==> config.mk <==
export PLATFORM = ihp-sg13g2
export DESIGN_NAME = serial_subtractor_flat
export DESIGN_NICKNAME = d
export VERILOG_FILES = /design/src/rtl/serial_subtractor_pkg.sv /design/src/rtl/serial_subtractor_if.sv /design/src/rtl/serial_subtractor_full_subtractor_bit.sv /design/src/rtl/serial_subtractor.sv /design/src/flat_wrapper.sv
export SDC_FILE = /design/constraint.sdc
export NUM_CORES = 1
export LEC_CHECK = 0
export BUFFER_PORTS_ARGS = -buffer_cell sg13g2_buf_4
export CELL_PAD_IN_SITES_DETAIL_PLACEMENT = 0
export CELL_PAD_IN_SITES_GLOBAL_PLACEMENT = 1
export CORE_ASPECT_RATIO = 1.75
export CORE_MARGIN = 25
export CORE_UTILIZATION = 42
export CTS_BUF_LIST = sg13g2_buf_8
export DETAILED_ROUTE_END_ITERATION = 10
export GPL_TIMING_DRIVEN = 0
export MAX_ROUTING_LAYER = Metal4
export PLACE_DENSITY = 0.87
export SYNTH_ARGS = -nofsm -noshare
export SYNTH_HDL_FRONTEND = slang
export SYNTH_HIERARCHICAL = 1
export SYNTH_SLANG_ARGS = --single-unit
==> constraint.sdc <==
create_clock -name clk -period 1.1 [get_ports clk]
set_input_delay 0.22 -clock clk [delete_from_list [all_inputs] [get_ports clk]]
set_output_delay 0.22 -clock clk [all_outputs]
set_load 0.01 [all_outputs]
==> src/rtl/serial_subtractor_pkg.sv <==
// Shared types and helpers for the bit-serial subtractor: controller states
// and the width rule for the bit counter.
package serial_subtractor_pkg;

    typedef enum logic [1:0] {
        IDLE  = 2'd0,
        ARMED = 2'd1,
        SHIFT = 2'd2
    } state_e;

    localparam int SUB_WIDTH_DEFAULT = 23;

    // The counter must be able to hold WIDTH itself, hence the +1.
    function automatic int cnt_width(input int w);
        return $clog2(w + 1);
    endfunction

    localparam int CNT_W = cnt_width(SUB_WIDTH_DEFAULT);

endpackage

==> src/rtl/serial_subtractor_if.sv <==
// Load/result bundle of the serial subtractor. The slave side is the
// subtractor; the master side loads operands and consumes results.
interface serial_subtractor_if #(
    parameter int WIDTH = serial_subtractor_pkg::SUB_WIDTH_DEFAULT
);
    logic             la;
    logic             lb;
    logic             si;
    logic [WIDTH-1:0] A;
    logic [WIDTH-1:0] B;
    logic [WIDTH-1:0] out;
    logic             borrow;
    logic             done;
    logic             busy;
    logic             sdo;
    logic             sdo_valid;

    modport master (
        output la, lb, si, A, B,
        input  out, borrow, done, busy, sdo, sdo_valid
    );

    modport slave (
        input  la, lb, si, A, B,
        output out, borrow, done, busy, sdo, sdo_valid
    );
endinterface

==> src/rtl/serial_subtractor_full_subtractor_bit.sv <==
// One-bit full subtractor: {bout, d} = a - b - bin.
module full_subtractor_bit (
    input  logic a,
    input  logic b,
    input  logic bin,
    output logic d,
    output logic bout
);
    assign d    = a ^ b ^ bin;
    // A borrow leaves this bit when a is 0 and b is 1, or when a equals b
    // and a borrow arrives from below.
    assign bout = (~a & b) | (~(a ^ b) & bin);
endmodule

==> src/rtl/serial_subtractor.sv <==
// Bit-serial LSB-first unsigned subtractor: out = A - B mod 2^WIDTH, one bit
// per clock, with each difference bit also streamed on sdo.
module serial_subtractor
    import serial_subtractor_pkg::*;
#(
    parameter int WIDTH = SUB_WIDTH_DEFAULT
) (
    input  logic                clk,
    input  logic                rst,
    serial_subtractor_if.slave  bus
);
    localparam int CW = cnt_width(WIDTH);
    localparam logic [CW-1:0] LAST_CNT = CW'(WIDTH - 1);

    state_e           state_q, state_d;
    logic [WIDTH-1:0] a1_q, a1_d;
    logic [WIDTH-1:0] b1_q, b1_d;
    logic [WIDTH-1:0] out_q, out_d;
    logic [CW-1:0]    count_q, count_d;
    logic             bflop_q, bflop_d;
    logic             borrow_q, borrow_d;
    logic             done_q, done_d;
    logic             sdo_q, sdo_d;
    logic             sdo_valid_q, sdo_valid_d;

    logic             diff_bit;
    logic             borrow_out;

    full_subtractor_bit u_fsub (
        .a    (a1_q[0]),
        .b    (b1_q[0]),
        .bin  (bflop_q),
        .d    (diff_bit),
        .bout (borrow_out)
    );

    always_ff @(posedge clk) begin
        if (rst) begin
            state_q     <= IDLE;
            a1_q        <= '0;
            b1_q        <= '0;
            out_q       <= '0;
            count_q     <= '0;
            bflop_q     <= 1'b0;
            borrow_q    <= 1'b0;
            done_q      <= 1'b0;
            sdo_q       <= 1'b0;
            sdo_valid_q <= 1'b0;
        end else begin
            state_q     <= state_d;
            a1_q        <= a1_d;
            b1_q        <= b1_d;
            out_q       <= out_d;
            count_q     <= count_d;
            bflop_q     <= bflop_d;
            borrow_q    <= borrow_d;
            done_q      <= done_d;
            sdo_q       <= sdo_d;
            sdo_valid_q <= sdo_valid_d;
        end
    end

    always_comb begin
        state_d     = state_q;
        a1_d        = a1_q;
        b1_d        = b1_q;
        out_d       = out_q;
        count_d     = count_q;
        bflop_d     = bflop_q;
        borrow_d    = borrow_q;
        done_d      = 1'b0;
        sdo_d       = sdo_q;
        sdo_valid_d = 1'b0;

        // A load wins in every state, so it also aborts a run in progress.
        if (bus.la || bus.lb) begin
            if (bus.la) a1_d = bus.A;
            if (bus.lb) b1_d = bus.B;
            count_d = '0;
            bflop_d = 1'b0;
            state_d = ARMED;
        end else begin
            case (state_q)
                ARMED, SHIFT: begin
                    // Difference bits fill A1 from the top, so after WIDTH steps A1 holds the result.
                    a1_d        = {diff_bit, a1_q[WIDTH-1:1]};
                    b1_d        = {bus.si, b1_q[WIDTH-1:1]};
                    bflop_d     = borrow_out;
                    sdo_d       = diff_bit;
                    sdo_valid_d = 1'b1;
                    count_d     = count_q + CW'(1);
                    state_d     = SHIFT;
                    if (count_q == LAST_CNT) begin
                        out_d    = {diff_bit, a1_q[WIDTH-1:1]};
                        borrow_d = borrow_out;
                        done_d   = 1'b1;
                        state_d  = IDLE;
                    end
                end
                default: ;
            endcase
        end
    end

    assign bus.out       = out_q;
    assign bus.borrow    = borrow_q;
    assign bus.done      = done_q;
    assign bus.busy      = (state_q != IDLE);
    assign bus.sdo       = sdo_q;
    assign bus.sdo_valid = sdo_valid_q;

endmodule

==> src/flat_wrapper.sv <==
// flat-port wrapper written by rule: the top's interface ports become plain ports
module serial_subtractor_flat import serial_subtractor_pkg::*;
#(
    parameter int WIDTH = SUB_WIDTH_DEFAULT
)
  (clk, rst, bus_la, bus_lb, bus_si, bus_A, bus_B, bus_out, bus_borrow, bus_done, bus_busy, bus_sdo, bus_sdo_valid);
  serial_subtractor_if #(.WIDTH(WIDTH)) bus_i ();
  input  logic clk;
  input  logic rst;
  input wire logic [$bits(bus_i.la)-1:0] bus_la;
  input wire logic [$bits(bus_i.lb)-1:0] bus_lb;
  input wire logic [$bits(bus_i.si)-1:0] bus_si;
  input wire logic [$bits(bus_i.A)-1:0] bus_A;
  input wire logic [$bits(bus_i.B)-1:0] bus_B;
  output wire logic [$bits(bus_i.out)-1:0] bus_out;
  output wire logic [$bits(bus_i.borrow)-1:0] bus_borrow;
  output wire logic [$bits(bus_i.done)-1:0] bus_done;
  output wire logic [$bits(bus_i.busy)-1:0] bus_busy;
  output wire logic [$bits(bus_i.sdo)-1:0] bus_sdo;
  output wire logic [$bits(bus_i.sdo_valid)-1:0] bus_sdo_valid;
  assign bus_i.la = bus_la;
  assign bus_i.lb = bus_lb;
  assign bus_i.si = bus_si;
  assign bus_i.A = bus_A;
  assign bus_i.B = bus_B;
  assign bus_out = bus_i.out;
  assign bus_borrow = bus_i.borrow;
  assign bus_done = bus_i.done;
  assign bus_busy = bus_i.busy;
  assign bus_sdo = bus_i.sdo;
  assign bus_sdo_valid = bus_i.sdo_valid;
  serial_subtractor #(.WIDTH(WIDTH)) u_core (.clk(clk), .rst(rst), .bus(bus_i));
endmodule
==> tab_implementation.tex <==
\begin{tabular}{lr}
\hline
Metric & Value \\
\hline
\multicolumn{2}{l}{\textbf{Timing}} \\
Pin slew with the least headroom to its limit & 0.2786 ns \\
Number of slew-limit violations in the final report & 0 \\
Number of hold-slack violations in the final timing report & 0 \\
Share of the cycle needed by the critical path after routing & 105.3\% \\
Setup total negative slack & -1.285 ns \\
Worst-case setup margin in the final layout & -0.05818 ns \\
Max-fanout violation count & 1 \\
Worst slew margin & between 80 and 90\% \\
Count of final setup violators & 33 \\
Time the worst path needs with I/O delays and setup & $\sim$1.2 ns \\
Highest attainable clock frequency & between 0.8 and 0.9 GHz \\
Tightest hold margin & between 0.2 and 0.3 ns \\
Unrepaired setup endpoints after global routing & yes \\
Max Clock Skew & 0.006070 ns \\
\multicolumn{2}{l}{\textbf{Placed design}} \\
IO Port Bufs & 77 \\
Dpl cells & between 500 and 600 \\
Hpwl dp & 12420 µm \\
Final estimated routing congestion in global placement & a little over 0.6 \\
\multicolumn{2}{l}{\textbf{Worst setup path}} \\
Slowest cell on the critical path & dfrbpq\_2 \\
Worst path arrival time & 1.27 ns \\
Required time of the worst setup path & between 1 and 1.5 ns \\
Largest fanout on the critical path & 8 \\
Critical path endpoint category & register \\
Delay of the slowest cell on the worst path & approximately 0.19 ns \\
Crit path launch type & register \\
CP Cell Sequence & buf\_8 -> nor2\_2 -> nand4\_1 -> nor2\_2 -> buf\_8 -> buf\_16 -> mux2\_1 \\
Kind of critical path & register to register \\
\multicolumn{2}{l}{\textbf{Routing}} \\
DRC violation total after the first TritonRoute iteration & 107 \\
DR vias & roughly 3300 \\
Overall routed net length & between 15000 and 20000 µm \\
Routed Antenna Nets & 0 \\
Via-per-instance ratio & approximately 5.1 \\
DRT Pass-1 Iters & 4 \\
Detailed-route wire length per cell & between 20 and 25 µm \\
Number of design rule violations left after detail routing & 0 \\
\multicolumn{2}{l}{\textbf{Die}} \\
Area of the core & 17440 µm² \\
Die Span Y & approximately 230 µm \\
Number of tap cells added at floorplan & 0 \\
Die outline area & 34350 µm² \\
Number of rows in the core area & 46 \\
Horizontal die dimension & between 150 and 200 µm \\
I/O pin count & 79 \\
Initial core utilization & between 40\% and 50\% \\
\multicolumn{2}{l}{\textbf{CTS}} \\
Clock latency reported for the late side of the worst-skew pair & around 0.23 ns \\
Buffer levels on the longest clock path & 2 \\
Cell at the root of the clock tree & buf\_8 \\
Clock tree from TritonCTS & built \\
Total clock buffers created by CTS & 17 \\
Number of sinks driven by the clock tree & between 80 and 90 \\
Number of H-tree levels & 4 \\
Clock Pin Slew Worst Setup and Hold Paths & roughly 0.030 ns \\
\multicolumn{2}{l}{\textbf{Global route}} \\
Remaining global-route overflow & 0 \\
GR Layer Usage Metal2 & 17.82\% \\
Wire length of the first global-routing pass & between 20000 and 25000 µm \\
Antenna violations before repair & 0 \\
Routing layer with the top usage in global route & Metal2 \\
Metal4 Track Usage GR & less than 1\% \\
Largest net degree at the start of global routing & 17 \\
Metal3 global-route usage & under 10\% \\
Number of global-route vias before repair & between 3000 and 4000 \\
Total global routing track utilization & around 9\% \\
\multicolumn{2}{l}{\textbf{Run status}} \\
Failing checks & max-fanout violations, negative setup slack \\
Run status & finished with violations \\
\multicolumn{2}{l}{\textbf{Synth}} \\
Unique masters post-synth & 24 \\
Synthesized flop and latch total & 81 \\
Ranking of synthesized cells by area & dfrbpq\_1 53\%, mux2\_1 16\%, nor2\_1 9.5\%, nor2b\_1 6.0\%, nor3\_1 5.7\% \\
Part of the Yosys area used for sequential elements & between 50\% and 60\% \\
Synthesized instance count & $\sim$420 \\
Yosys warning count & 5 \\
Post-synthesis instance area & about 7500 µm² \\
Cell taking the most area after synthesis & dfrbpq\_1 \\
Mean instance size in the synthesized netlist & roughly 18 µm² \\
Share of the synthesized area in the top cell type & between 50\% and 60\% \\
\multicolumn{2}{l}{\textbf{Pwr}} \\
Cell-internal power & 5796 µW \\
Net Switching & approximately 1300 µW \\
Clock share of power & 28.1\% \\
Worst VDD drop & between 15000 and 20000 µV \\
Static Leak & 0.4894 µW \\
Total Power & roughly 7000 µW \\
Total power divided by cell area & 639.7 nW/µm² \\
Relative contribution of sequential cells to total power & about three fifths \\
Switching Share & 17.77\% \\
Combinational fraction of design power & about an eighth \\
\multicolumn{2}{l}{\textbf{Final layout}} \\
Highest-count cells in the layout ignoring fill and taps & 81 x tiehi, 79 x buf\_4, 78 x dfrbpq\_1 \\
Final instance count without filler cells & between 600 and 700 \\
Commonest non-fill, non-tap cell in the layout & tiehi \\
Final-stage net count & 697 \\
Area delta synth->final & 46.30\% \\
Diode count & 0 \\
Layout cell share with drive strength beyond 1 & 34.14\% \\
\multicolumn{2}{l}{\textbf{Worst hold path}} \\
Worst min-delay path class & primary input to register \\
\multicolumn{2}{l}{\textbf{Run}} \\
Maximum Capacitance Violations & 0 \\
\hline
\end{tabular}
[final timing paths]
kind	from	endpoint	slack, ns	cells past startpoint
hold reg to reg	u_core/bus.sdo$_SDFFE_PP0P_	u_core/bus.sdo$_SDFFE_PP0P_	0.31	2
setup reg to reg	u_core/count_q[0]$_SDFFE_PP0P_	u_core/bus.out[16]$_SDFFE_PP0P_	-0.06	7
hold / removal	bus_A[18]	u_core/a1_q[18]$_SDFFE_PP0P_	0.27	4
setup / recovery	u_core/count_q[0]$_SDFFE_PP0P_	u_core/bus.out[16]$_SDFFE_PP0P_	-0.06	7
[worst max-delay path, delay by kind of cell (launching register included)]
kind	cells	cell delay, ns
flops	1	0.19
simple gates	3	0.42
mux	1	0.16
buf+inv	3	0.29
[timing repair]
item                       4_1_cts  5_1_grt
setup buffers                   22       12
pin swaps                       20       32
hold buffers                     0        0
gates resized for setup         71       85
setup endpoints to repair       75       73
[layout make-up]
type / count / area [µm²]
sequential: 81 / 3974
timing repair buffer: 134 / 1932
clock buffer: 17 / 401.0
tie: 81 / 587.9
clock inverter: 15 / 81.65
buffer: 29 / 381.0
multi-input combinational: 300 / 3651
fill: 873 / 6425
inverter: 2 / 10.89
[synth_stat cells]
cell and count:
nor2_2 3, nand2_1 6, xor2_1 4, nor2_1 99, tiehi 1, a21o_1 2, nand3_1 2, nor3_1 47
xnor2_1 4, or2_1 1, a21oi_1 3, o21ai_1 2, nor2b_1 50, a21oi_2 2, mux2_1 67, dfrbpq_1 81
buf_8 3, nand4_1 3, mux2_2 4, nand2b_1 1, buf_2 5, inv_1 2, buf_1 22, buf_4 1
[layer usage]
layer | vias up | wire, µm
Metal1 | 1842 | -
Metal2 | 1468 | 9632
Metal3 | 30 | 6436
Metal4 | 0 | 262
Metal5 | - | 0
[power groups by stage]
stage                     Sequential (µW)  Clock [µW]  Combinational, µW
after floorplan                      4230           0                391
after global placement               4250           0                567
after detailed placement             4260           0                608
after CTS                            4220        2030                710
after global routing                 4240        2160                914
final                                4230        1980                840
[flip-flops by register name (all words and copies together), names as in the netlist]
register	count
u_core/a1_q	23
u_core/count_q	5
u_core/bflop_q	1
u_core/b1_q	23
u_core/bus.sdo_valid	1
u_core/bus.done	1
u_core/bus.borrow	1
u_core/bus.sdo	1
u_core/bus.out	23
u_core/state_q	2
[kinds of logic after synthesis]
group                  after synthesis  synth area share (%)
AND/OR/NAND/NOR                    212                 23.15
AO/OA/AOI/OAI                        9                 1.325
flip-flops                          81                 52.69
multiplexers                        71                 17.20
XOR/XNOR                             8                 1.542
buffers and inverters               33                 3.999
other                                1               0.09636
[through the flow]
stage / setup WS, ns / utilization, % / cell area [µm²]
global placement: -0.1900 / 52.91 / 9230
CTS: -0.01350 / 59.91 / 10450
global route: -0.1184 / 63.17 / 11020
detailed placement: -0.4916 / 54.04 / 9426
floorplan: 0.006826 / - / 8112
finish: -0.05818 / 63.17 / 11020
Note: power is estimated with default switching activity, not from simulation.
